### config.mk
export PLATFORM = asap7
export DESIGN_NAME = wb_arb2_flat
export DESIGN_NICKNAME = d
export VERILOG_FILES = /design/src/rtl/wb_arb_pkg.sv /design/src/rtl/wb_arb2_if.sv /design/src/rtl/wb_arb_wdog.sv /design/src/rtl/wb_arb2.sv /design/src/flat_wrapper.sv
export SDC_FILE = /design/constraint.sdc
export NUM_CORES = 1
export LEC_CHECK = 0
export BUFFER_PORTS_ARGS = -buffer_cell BUFx2_ASAP7_75t_R
export CORE_AREA = 1 1 10.1 10.3
export CORNER = WC
export CTS_CLUSTER_DIAMETER = 8
export DETAILED_ROUTE_END_ITERATION = 8
export DIE_AREA = 0 0 11.1 11.3
export PLACE_DENSITY = 0.93
export SLEW_MARGIN = 20
export SYNTH_ARGS = -nofsm -noshare
export SYNTH_HDL_FRONTEND = slang
export SYNTH_SLANG_ARGS = --single-unit
### constraint.sdc
# times in ps, capacitances in fF
create_clock -name clk_i -period 795 [get_ports clk_i]
set_clock_uncertainty 15 [all_clocks]
set_input_delay 159 -clock clk_i [delete_from_list [all_inputs] [get_ports clk_i]]
set_output_delay 159 -clock clk_i [all_outputs]
set_load 2 [all_outputs]
### src/rtl/wb_arb_pkg.sv
// wb_arb_pkg: shared types for the two-master Wishbone arbiter.
//   state_t         arbiter grant state
//   gnt_idx_t       index of a master (0 or 1)
//   DEFAULT_TIMEOUT watchdog limit used when the top is not overridden
package wb_arb_pkg;

   typedef enum logic [1:0] {
      IDLE = 2'd0,
      GNT0 = 2'd1,
      GNT1 = 2'd2
   } state_t;

   typedef logic gnt_idx_t;

   localparam int DEFAULT_TIMEOUT = 255;

endpackage

### src/rtl/wb_arb2_if.sv
// wb_arb2_if: one Wishbone classic link (single held-strobe transfers).
//   cyc, stb, we, adr, sel, dat_w   initiator -> target
//   dat_r, ack, err, rty, stall     target -> initiator
// Modports:
//   master  the initiating side (drives cyc/stb/...)
//   slave   the responding side (drives ack/err/rty/stall/dat_r)
interface wb_arb2_if #(
   parameter int ADDR_WIDTH = 32
);
   logic                  cyc;
   logic                  stb;
   logic                  we;
   logic [ADDR_WIDTH-1:0] adr;
   logic [3:0]            sel;
   logic [31:0]           dat_w;
   logic [31:0]           dat_r;
   logic                  ack;
   logic                  err;
   logic                  rty;
   logic                  stall;

   modport master (
      output cyc, stb, we, adr, sel, dat_w,
      input  dat_r, ack, err, rty, stall
   );

   modport slave (
      input  cyc, stb, we, adr, sel, dat_w,
      output dat_r, ack, err, rty, stall
   );
endinterface

### src/rtl/wb_arb_wdog.sv
// wb_arb_wdog: grant watchdog counter for wb_arb2.
// Only instantiated when WB_ARB2_TIMEOUT_EN is defined.
//   clk_i, rst_i  clock, async active-high reset
//   load          clear the count (outside a grant / on grant release)
//   en            count one granted cycle without termination
//   expire        count has reached TIMEOUT_CYCLES-1
module wb_arb_wdog
   import wb_arb_pkg::*;
#(
   parameter int TIMEOUT_CYCLES = DEFAULT_TIMEOUT
) (
   input  logic clk_i,
   input  logic rst_i,
   input  logic load,
   input  logic en,
   output logic expire
);

   localparam int CW = $clog2(TIMEOUT_CYCLES + 1);

   logic [CW-1:0] cnt;

   always_ff @(posedge clk_i or posedge rst_i) begin
      if (rst_i)     cnt <= '0;
      else if (load) cnt <= '0;
      else if (en)   cnt <= cnt + CW'(1);
   end

   assign expire = (cnt == CW'(TIMEOUT_CYCLES - 1));

endmodule

### src/rtl/wb_arb2.sv
// wb_arb2: two-master round-robin Wishbone arbiter onto one slave port.
//   clk_i  clock, rising edge
//   rst_i  async active-high reset
//   m0, m1 master-facing links (slave modport): requests in, responses out
//   s      slave-facing link (master modport): muxed request out
// Optional WB_ARB2_TIMEOUT_EN: a watchdog errors the granted master and
// releases the grant after TIMEOUT_CYCLES granted cycles with no response.
//
// state | meaning
// IDLE  | no grant; slave outputs all zero
// GNT0  | master 0 owns the slave port
// GNT1  | master 1 owns the slave port
module wb_arb2
   import wb_arb_pkg::*;
#(
   parameter int ADDR_WIDTH     = 32,
   parameter int TIMEOUT_CYCLES = DEFAULT_TIMEOUT
) (
   input logic       clk_i,
   input logic       rst_i,
   wb_arb2_if.slave  m0,
   wb_arb2_if.slave  m1,
   wb_arb2_if.master s
);

   state_t   state, state_nxt;
   gnt_idx_t last, last_nxt;

   logic     req0, req1;
   logic     in_gnt;
   gnt_idx_t g_sel;
   logic     g_cyc;
   logic     gnt0, gnt1;
   logic     s_term, term, rel;
   logic     wd_expire;

   assign req0   = m0.cyc & m0.stb;
   assign req1   = m1.cyc & m1.stb;
   assign in_gnt = (state != IDLE);
   assign g_sel  = gnt_idx_t'(state == GNT1);
   assign g_cyc  = g_sel ? m1.cyc : m0.cyc;

   // Grant is only "live" while the owner still drives cyc&stb, so a
   // response arriving in an abort cycle is not routed back.
   assign gnt0   = (state == GNT0) & req0;
   assign gnt1   = (state == GNT1) & req1;

   assign s_term = s.ack | s.err | s.rty;
   assign term   = s_term | wd_expire;
   assign rel    = in_gnt & (term | ~g_cyc);

`ifdef WB_ARB2_TIMEOUT_EN
   logic wd_load, wd_en, wd_cnt_done;

   assign wd_load = ~in_gnt | rel;
   assign wd_en   = in_gnt & ~term;

   wb_arb_wdog #(.TIMEOUT_CYCLES(TIMEOUT_CYCLES)) u_wdog (
      .clk_i  (clk_i),
      .rst_i  (rst_i),
      .load   (wd_load),
      .en     (wd_en),
      .expire (wd_cnt_done)
   );

   assign wd_expire = in_gnt & wd_cnt_done;
`else
   localparam int unused_timeout = TIMEOUT_CYCLES;
   assign wd_expire = 1'b0;
`endif

   always_ff @(posedge clk_i or posedge rst_i) begin
      if (rst_i) begin
         state <= IDLE;
         last  <= 1'b1;
      end else begin
         state <= state_nxt;
         last  <= last_nxt;
      end
   end

   always_comb begin
      state_nxt = state;
      last_nxt  = last;
      s.cyc     = 1'b0;
      s.stb     = 1'b0;
      s.we      = 1'b0;
      s.adr     = '0;
      s.sel     = '0;
      s.dat_w   = '0;

      unique case (state)
         IDLE: begin
            if (req0 & req1)  state_nxt = last ? GNT0 : GNT1;
            else if (req0)    state_nxt = GNT0;
            else if (req1)    state_nxt = GNT1;
         end
         GNT0: begin
            if (rel) begin
               last_nxt  = 1'b0;
               state_nxt = req1 ? GNT1 : IDLE;
            end
         end
         GNT1: begin
            if (rel) begin
               last_nxt  = 1'b1;
               state_nxt = req0 ? GNT0 : IDLE;
            end
         end
         default: state_nxt = IDLE;
      endcase

      if (in_gnt) begin
         s.cyc   = (gnt0 | gnt1) & ~wd_expire;
         s.stb   = (gnt0 | gnt1) & ~wd_expire;
         s.we    = g_sel ? m1.we    : m0.we;
         s.adr   = g_sel ? m1.adr   : m0.adr;
         s.sel   = g_sel ? m1.sel   : m0.sel;
         s.dat_w = g_sel ? m1.dat_w : m0.dat_w;
      end
   end

   assign m0.ack   = s.ack & gnt0;
   assign m0.err   = (s.err | wd_expire) & gnt0;
   assign m0.rty   = s.rty & gnt0;
   assign m0.stall = req0 & ~(gnt0 & term);
   assign m0.dat_r = s.dat_r;

   assign m1.ack   = s.ack & gnt1;
   assign m1.err   = (s.err | wd_expire) & gnt1;
   assign m1.rty   = s.rty & gnt1;
   assign m1.stall = req1 & ~(gnt1 & term);
   assign m1.dat_r = s.dat_r;

   // Slave stall only delays the slave; the owner keeps stb held meanwhile.
   logic unused_stall;
   assign unused_stall = s.stall;

endmodule

### src/flat_wrapper.sv
// flat-port wrapper written by rule: the top's interface ports become plain ports
module wb_arb2_flat import wb_arb_pkg::*;
#(
   parameter int ADDR_WIDTH     = 32,
   parameter int TIMEOUT_CYCLES = DEFAULT_TIMEOUT
)
  (clk_i, rst_i, m0_cyc, m0_stb, m0_we, m0_adr, m0_sel, m0_dat_w, m0_dat_r, m0_ack, m0_err, m0_rty, m0_stall, m1_cyc, m1_stb, m1_we, m1_adr, m1_sel, m1_dat_w, m1_dat_r, m1_ack, m1_err, m1_rty, m1_stall, s_cyc, s_stb, s_we, s_adr, s_sel, s_dat_w, s_dat_r, s_ack, s_err, s_rty, s_stall);
  wb_arb2_if #(.ADDR_WIDTH(ADDR_WIDTH)) m0_i ();
  wb_arb2_if #(.ADDR_WIDTH(ADDR_WIDTH)) m1_i ();
  wb_arb2_if #(.ADDR_WIDTH(ADDR_WIDTH)) s_i ();
  input logic clk_i;
  input logic rst_i;
  input wire logic [$bits(m0_i.cyc)-1:0] m0_cyc;
  input wire logic [$bits(m0_i.stb)-1:0] m0_stb;
  input wire logic [$bits(m0_i.we)-1:0] m0_we;
  input wire logic [$bits(m0_i.adr)-1:0] m0_adr;
  input wire logic [$bits(m0_i.sel)-1:0] m0_sel;
  input wire logic [$bits(m0_i.dat_w)-1:0] m0_dat_w;
  output wire logic [$bits(m0_i.dat_r)-1:0] m0_dat_r;
  output wire logic [$bits(m0_i.ack)-1:0] m0_ack;
  output wire logic [$bits(m0_i.err)-1:0] m0_err;
  output wire logic [$bits(m0_i.rty)-1:0] m0_rty;
  output wire logic [$bits(m0_i.stall)-1:0] m0_stall;
  input wire logic [$bits(m1_i.cyc)-1:0] m1_cyc;
  input wire logic [$bits(m1_i.stb)-1:0] m1_stb;
  input wire logic [$bits(m1_i.we)-1:0] m1_we;
  input wire logic [$bits(m1_i.adr)-1:0] m1_adr;
  input wire logic [$bits(m1_i.sel)-1:0] m1_sel;
  input wire logic [$bits(m1_i.dat_w)-1:0] m1_dat_w;
  output wire logic [$bits(m1_i.dat_r)-1:0] m1_dat_r;
  output wire logic [$bits(m1_i.ack)-1:0] m1_ack;
  output wire logic [$bits(m1_i.err)-1:0] m1_err;
  output wire logic [$bits(m1_i.rty)-1:0] m1_rty;
  output wire logic [$bits(m1_i.stall)-1:0] m1_stall;
  output wire logic [$bits(s_i.cyc)-1:0] s_cyc;
  output wire logic [$bits(s_i.stb)-1:0] s_stb;
  output wire logic [$bits(s_i.we)-1:0] s_we;
  output wire logic [$bits(s_i.adr)-1:0] s_adr;
  output wire logic [$bits(s_i.sel)-1:0] s_sel;
  output wire logic [$bits(s_i.dat_w)-1:0] s_dat_w;
  input wire logic [$bits(s_i.dat_r)-1:0] s_dat_r;
  input wire logic [$bits(s_i.ack)-1:0] s_ack;
  input wire logic [$bits(s_i.err)-1:0] s_err;
  input wire logic [$bits(s_i.rty)-1:0] s_rty;
  input wire logic [$bits(s_i.stall)-1:0] s_stall;
  assign m0_i.cyc = m0_cyc;
  assign m0_i.stb = m0_stb;
  assign m0_i.we = m0_we;
  assign m0_i.adr = m0_adr;
  assign m0_i.sel = m0_sel;
  assign m0_i.dat_w = m0_dat_w;
  assign m0_dat_r = m0_i.dat_r;
  assign m0_ack = m0_i.ack;
  assign m0_err = m0_i.err;
  assign m0_rty = m0_i.rty;
  assign m0_stall = m0_i.stall;
  assign m1_i.cyc = m1_cyc;
  assign m1_i.stb = m1_stb;
  assign m1_i.we = m1_we;
  assign m1_i.adr = m1_adr;
  assign m1_i.sel = m1_sel;
  assign m1_i.dat_w = m1_dat_w;
  assign m1_dat_r = m1_i.dat_r;
  assign m1_ack = m1_i.ack;
  assign m1_err = m1_i.err;
  assign m1_rty = m1_i.rty;
  assign m1_stall = m1_i.stall;
  assign s_cyc = s_i.cyc;
  assign s_stb = s_i.stb;
  assign s_we = s_i.we;
  assign s_adr = s_i.adr;
  assign s_sel = s_i.sel;
  assign s_dat_w = s_i.dat_w;
  assign s_i.dat_r = s_dat_r;
  assign s_i.ack = s_ack;
  assign s_i.err = s_err;
  assign s_i.rty = s_rty;
  assign s_i.stall = s_stall;
  wb_arb2 #(.ADDR_WIDTH(ADDR_WIDTH), .TIMEOUT_CYCLES(TIMEOUT_CYCLES)) u_core (.clk_i(clk_i), .rst_i(rst_i), .m0(m0_i), .m1(m1_i), .s(s_i));
endmodule
Yosys cells after proc, flatten, opt, wreduce, memory -nomap -nowiden

Cells that the tools add are included.

Reductions and logical operators: 5
Bitwise gates (word level): 23
Muxes and demuxes: 22
Equality and inequality tests: 5

Operators by type and width:

| kind                                                   | count |
|---|---|
| 2-to-1 mux 32 bit                                      | 4 |
| bitwise AND 1 bit                                      | 16 |
| 2-to-1 mux 2 bit                                       | 7 |
| 2-to-1 mux 4 bit                                       | 2 |
| 2-to-1 mux 1 bit                                       | 7 |
| case mux 2 bit (3 select lines)                        | 1 |
| AND reduction 3 bit                                    | 2 |
| inequality test 4 x 1 -> 1 bit (second input constant) | 1 |
| bitwise OR 1 bit                                       | 4 |
| nonzero test 2 bit                                     | 2 |
| NOT 1 bit                                              | 3 |
| equality test 2 x 1 -> 1 bit (second input constant)   | 1 |
| equality test 2 bit (second input constant)            | 1 |
| logical NOT 2 bit                                      | 1 |
| inequality test 2 x 1 -> 1 bit (second input constant) | 1 |
| inequality test 2 bit (second input constant)          | 1 |
| case mux 1 bit (2 select lines)                        | 1 |

Register bits after elaboration: 3
Output and inout bits: 143

Depth between registers and ports, before layout

Word-level depth: 7
Mapped depth: 5
Mapped depth without buffers: 4

Worst setup path after synthesis

Ideal clock, no wire load.

Kind: reg2out
Start point: register u_core.state[1]
End point: output s_stb
Data required time: 621.0 ps
Arrival: 311.8 ps
Setup slack: 309.2 ps
Stages on the path, launching flop included: 6
Path buffers: 2
Cell sequence: DFFASRHQNx1 INVx3 BUFx12f AND4x2 OR2x2 BUFx2

Cells in the longest elaborated chain, start to end: 4

Ends and longest elaborated chain:

| element                                                             | line                         | text |
|---|---|---|
| start: declaration                                                  | wb_arb2.sv:26                | `state_t state, state_nxt;` |
| start signal: assignment                                            | wb_arb2.sv:77                | `state <= state_nxt;` |
| equality test 2 x 1 -> 1 bit or equality test 2 bit (tied branches) | wb_arb2.sv:45, wb_arb2.sv:46 |  |
| bitwise AND 1 bit (on tied branches)                                | wb_arb2.sv:45, wb_arb2.sv:46 |  |
| bitwise OR 1 bit                                                    | --                           |  |
| 2-to-1 mux 1 bit *                                                  | --                           |  |
| end: declaration                                                    | flat_wrapper.sv:36           | `output wire logic [$bits(s_i.stb)-1:0] s_stb;` |

Every way passes the cells marked *; elsewhere a longest branch is shown, timed or not.

Worst setup path in the final report

Start point: register u_core.state[0]
End point: output s_dat_w[12]

Cells in the longest elaborated chain, start to end: 3

Ends and longest elaborated chain:

| element             | line               | text |
|---|---|---|
| equality test 2 bit | wb_arb2.sv:40      | `assign g_sel = gnt_idx_t'(state == GNT1);` |
| 2-to-1 mux 32 bit   | wb_arb2.sv:119     | `s.dat_w = g_sel ? m1.dat_w : m0.dat_w;` |
| 2-to-1 mux 32 bit * | wb_arb2.sv:113     | `if (in_gnt) begin` |
| end: declaration    | flat_wrapper.sv:40 | `output wire logic [$bits(s_i.dat_w)-1:0] s_dat_w;` |

Marked as above.

==> impl_metrics.sql <==
INSERT INTO impl_metrics (metric_group, metric, value, unit) VALUES
('power_and_ir_drop', 'power-per-cell-area', '1450', 'nW/um^2'),
('synthesis', 'async_flop_share', '100', '%'),
('setup_path', 'criticalPathCategory', 'flop to output port', ''),
('min_path', 'hold_path.startpoint', 'u_core.last$_DFFE_PP1P_', ''),
('finish', 'final_common_cell', 'BUFx2_ASAP7_75t_R', ''),
('route', 'detail_route.first_pass.iterations', '3', ''),
('clock_tree', 'clock_sink_count', '3', ''),
('run_status', 'run_status', 'completed', ''),
('timing', 'setup_tns_final', '0', 'ps'),
('route', 'antenna_left', '0', ''),
('synthesis', 'synth.avg_cell_area', '0.0946', 'um^2'),
('setup_path', 'crit_start', 'u_core.state[0]$_DFFE_PP0P_', ''),
('floorplanning', 'top_level_ports', '323', ''),
('clock_tree', 'insertion_delay_of_the_later_clocked_pin_in_the_worst_skew_pair', '51', 'ps'),
('finish', 'number_of_antenna_cells_inserted', '0', ''),
('timing', 'grt_setup_unrepaired', 'false', ''),
('finish', 'layout.nets', '595', ''),
('timing', 'finalHoldViolations', '0', ''),
('timing', 'min_period', '630', 'ps'),
('floorplanning', 'core_region_area', '83.3', 'um^2'),
('min_path', 'hold_path.class', 'flop to flop', ''),
('synthesis', 'post_synth_inst_count', '265', ''),
('synthesis', 'synth.lib_cells_used.distinct', '22', ''),
('grt', 'pin_count_of_the_biggest_net_entering_global_routing', '74', ''),
('floorplanning', 'placementRows', '34', ''),
('power_and_ir_drop', 'vdd_ir_drop_max', '0.399', 'mV'),
('timing', 'worst_pin_slew', '165', 'ps'),
('synthesis', 'synth.yosys.seq_area_share', '4.53', '%'),
('power_and_ir_drop', 'power_leakage', '542', 'nW'),
('clock_tree', 'tritoncts.num_buffers', '3', ''),
('finish', 'layout.filler_cells', '426', ''),
('synthesis', 'synth-main-ff-cell', 'DFFASRHQNx1_ASAP7_75t_R', ''),
('route', 'drt_iter0_markers', '47', ''),
('floorplanning', 'die_width', '11.1', 'um'),
('place', 'hpwl_detailed', '753', 'um'),
('timing', 'maxSlewViolCount', '0', ''),
('setup_path', 'rr_startpoint', 'u_core.state[0]$_DFFE_PP0P_', ''),
('clock_tree', 'cts-resized-gates', '0', ''),
('finish', 'most-common-layout-cells', 'BUFx2_ASAP7_75t_R (231), AND3x1_ASAP7_75t_R (73), AO21x1_ASAP7_75t_R (52)', ''),
('clock_tree', 'clk_pin_slew', '15', 'ps'),
('floorplanning', 'die_y', '11.3', 'um'),
('route', 'avgViaCountPerCell', '6.28', ''),
('synthesis', 'area_of_the_mapped_netlist', '25.1', 'um^2'),
('clock_tree', 'cts-hold-fix-buffers', '0', ''),
('grt', 'grt_overflow', '0', ''),
('timing', 'timing.max_slew.rel_slack', '48.6', '%'),
('flow_run', 'cap_violations', '0', ''),
('clock_tree', 'clockBufferDepth', '2', ''),
('clock_tree', 'cts_tree', 'done', ''),
('clock_tree', 'htree_num_levels', '1', ''),
('timing', 'setup_violations', '0', ''),
('route', 'avgRoutedWirePerCell', '1.85', 'um'),
('clock_tree', 'clockRootBuffer', 'BUFx2_ASAP7_75t_R', ''),
('finish', 'seq_area', '1.14', 'um^2'),
('finish', 'post_route_cells_drive_above_1_share', '65.7', '%'),
('place', 'place.detailed.instances', '474', ''),
('route', 'via_count', '3025', ''),
('setup_path', 'setup.worst_path.end_class', 'output port', ''),
('synthesis', 'ys_ff_latch', '3', ''),
('place', 'buffer_ports.inserted', '225', ''),
('route', 'drc_errors', '0', ''),
('synthesis', 'yosysWarningCount', '1', ''),
('grt', 'grt.total_usage', '8.16', '%'),
('grt', 'grt_pass1_wl', '1370', 'um'),
('timing', 'max_clock_freq', '1.59', 'GHz'),
('clock_tree', 'post-cts-setup-buffer-count', '0', ''),
('finish', 'layout.cells.non_filler', '482', ''),
('setup_path', 'setup.worst_path.start_class', 'flop', ''),
('setup_path', 'worst-path-max-fanout', '46', ''),
('floorplanning', 'floorplan.die_area', '125', 'um^2'),
('finish', 'area_taken_by_multi_input_logic_gates', '15.4', 'um^2'),
('finish', 'syn_to_final_growth', '46.8', '%'),
('route', 'totalWireLength', '893', 'um'),
('timing', 'min_period_over_period', '79.2', '%'),
('floorplanning', 'floorplan.initialDensity', '30.1', '%'),
('setup_path', 'crit_required', '621', 'ps'),
('grt', 'vias_in_the_first_global_route', '3174', ''),
('place', 'routability_congestion_estimate', '0.580', ''),
('setup_path', 'critical_path_arrival', '456', 'ps');
[cell type report]
type,count,share of cell area [%]
multi-input combinational,168,41.7
clock buffer,4,0.792
timing repair buffer,232,48.0
inverter,4,0.634
tap,68,5.39
sequential,3,3.09
tie,3,0.356
[cells by family (layout without fill, tap and decap cells)]
family	after synthesis	count (layout)	share of synthesized area [%]
simple gates	90	90	32.2
buf+inv	93	240	34.1
other cells	1	3	0.174
compound gates	78	78	29.0
flops	3	3	4.53
[sequential cells by signal, indices dropped and copies added, names as in the netlist]
register      cells
u_core.state      2
u_core.last       1
[worst max-delay path: stages (launching register included)]
cell and delay (ps):
DFFASRHQNx1_ASAP7_75t_R 102, INVx3_ASAP7_75t_R 81, BUFx2_ASAP7_75t_R 114, AO21x1_ASAP7_75t_R 49, BUFx2_ASAP7_75t_R 34
[stage by stage]
step                total power (W)  instance area (um^2)  utilization [%]  hold WS [ps]  setup WS (ps)
CTS                       0.0000522                  35.8             42.9          78.1            156
global route              0.0000561                  36.8             44.2          83.6            150
floorplan                 0.0000380                  25.2                -          72.1            309
detailed placement        0.0000463                  35.5             42.6          78.2            215
global placement          0.0000457                  35.5             42.6          76.3            219
finish                    0.0000535                  36.8             44.2          77.7            165
[worst paths after layout]
kind / end / slack [ps] / depth (start not counted)
worst max-delay path: s_dat_w[12] / 165 / 4
worst min-delay path: u_core.last$_DFFE_PP1P_ / 78 / 1
worst max register to register: u_core.state[0]$_DFFE_PP0P_ / 367 / 6
worst min register to register: u_core.last$_DFFE_PP1P_ / 78 / 1
max in group asynchronous: u_core.last$_DFFE_PP1P_ / 627 / 2
min in group asynchronous: u_core.state[0]$_DFFE_PP0P_ / 102 / 2
[where the power goes]
| group | total (W) | internal, W | switching (W) |
|---|---|---|---|
| Clock | 0.00000577 | 0.00000390 | 0.00000187 |
| Combinational | 0.0000436 | 0.0000241 | 0.0000190 |
| Sequential | 0.00000411 | 0.00000341 | 0.000000691 |
[cells in the mapped netlist (2+ instances only)]
master                   number  share of area, %
BUFx3_ASAP7_75t_R             3               1.0
AND4x2_ASAP7_75t_R            4               1.9
DFFASRHQNx1_ASAP7_75t_R       3               4.5
BUFx2_ASAP7_75t_R            72                21
BUFx5_ASAP7_75t_R             5               2.3
AO21x1_ASAP7_75t_R           52                18
AND2x2_ASAP7_75t_R            6               2.1
OA211x2_ASAP7_75t_R           2              0.93
OR3x1_ASAP7_75t_R             3               1.0
INVx1_ASAP7_75t_R             3              0.52
AND3x1_ASAP7_75t_R           73                25
AO21x2_ASAP7_75t_R           21               8.5
BUFx12f_ASAP7_75t_R           8               8.4
OAI21x1_ASAP7_75t_R           2              0.93
[layer usage]
| layer | track usage [%] | up-vias | routed length, um |
|---|---|---|---|
| M1 | - | 1162 | - |
| M2 | 13.7 | 1348 | 242 |
| M3 | 14.8 | 283 | 348 |
| M4 | 5.46 | 195 | 149 |
| M5 | 5.87 | 37 | 139 |
| M6 | 1.42 | 0 | 13 |
| M7 | 0 | - | 0 |
(Power assumes the default switching activity.)
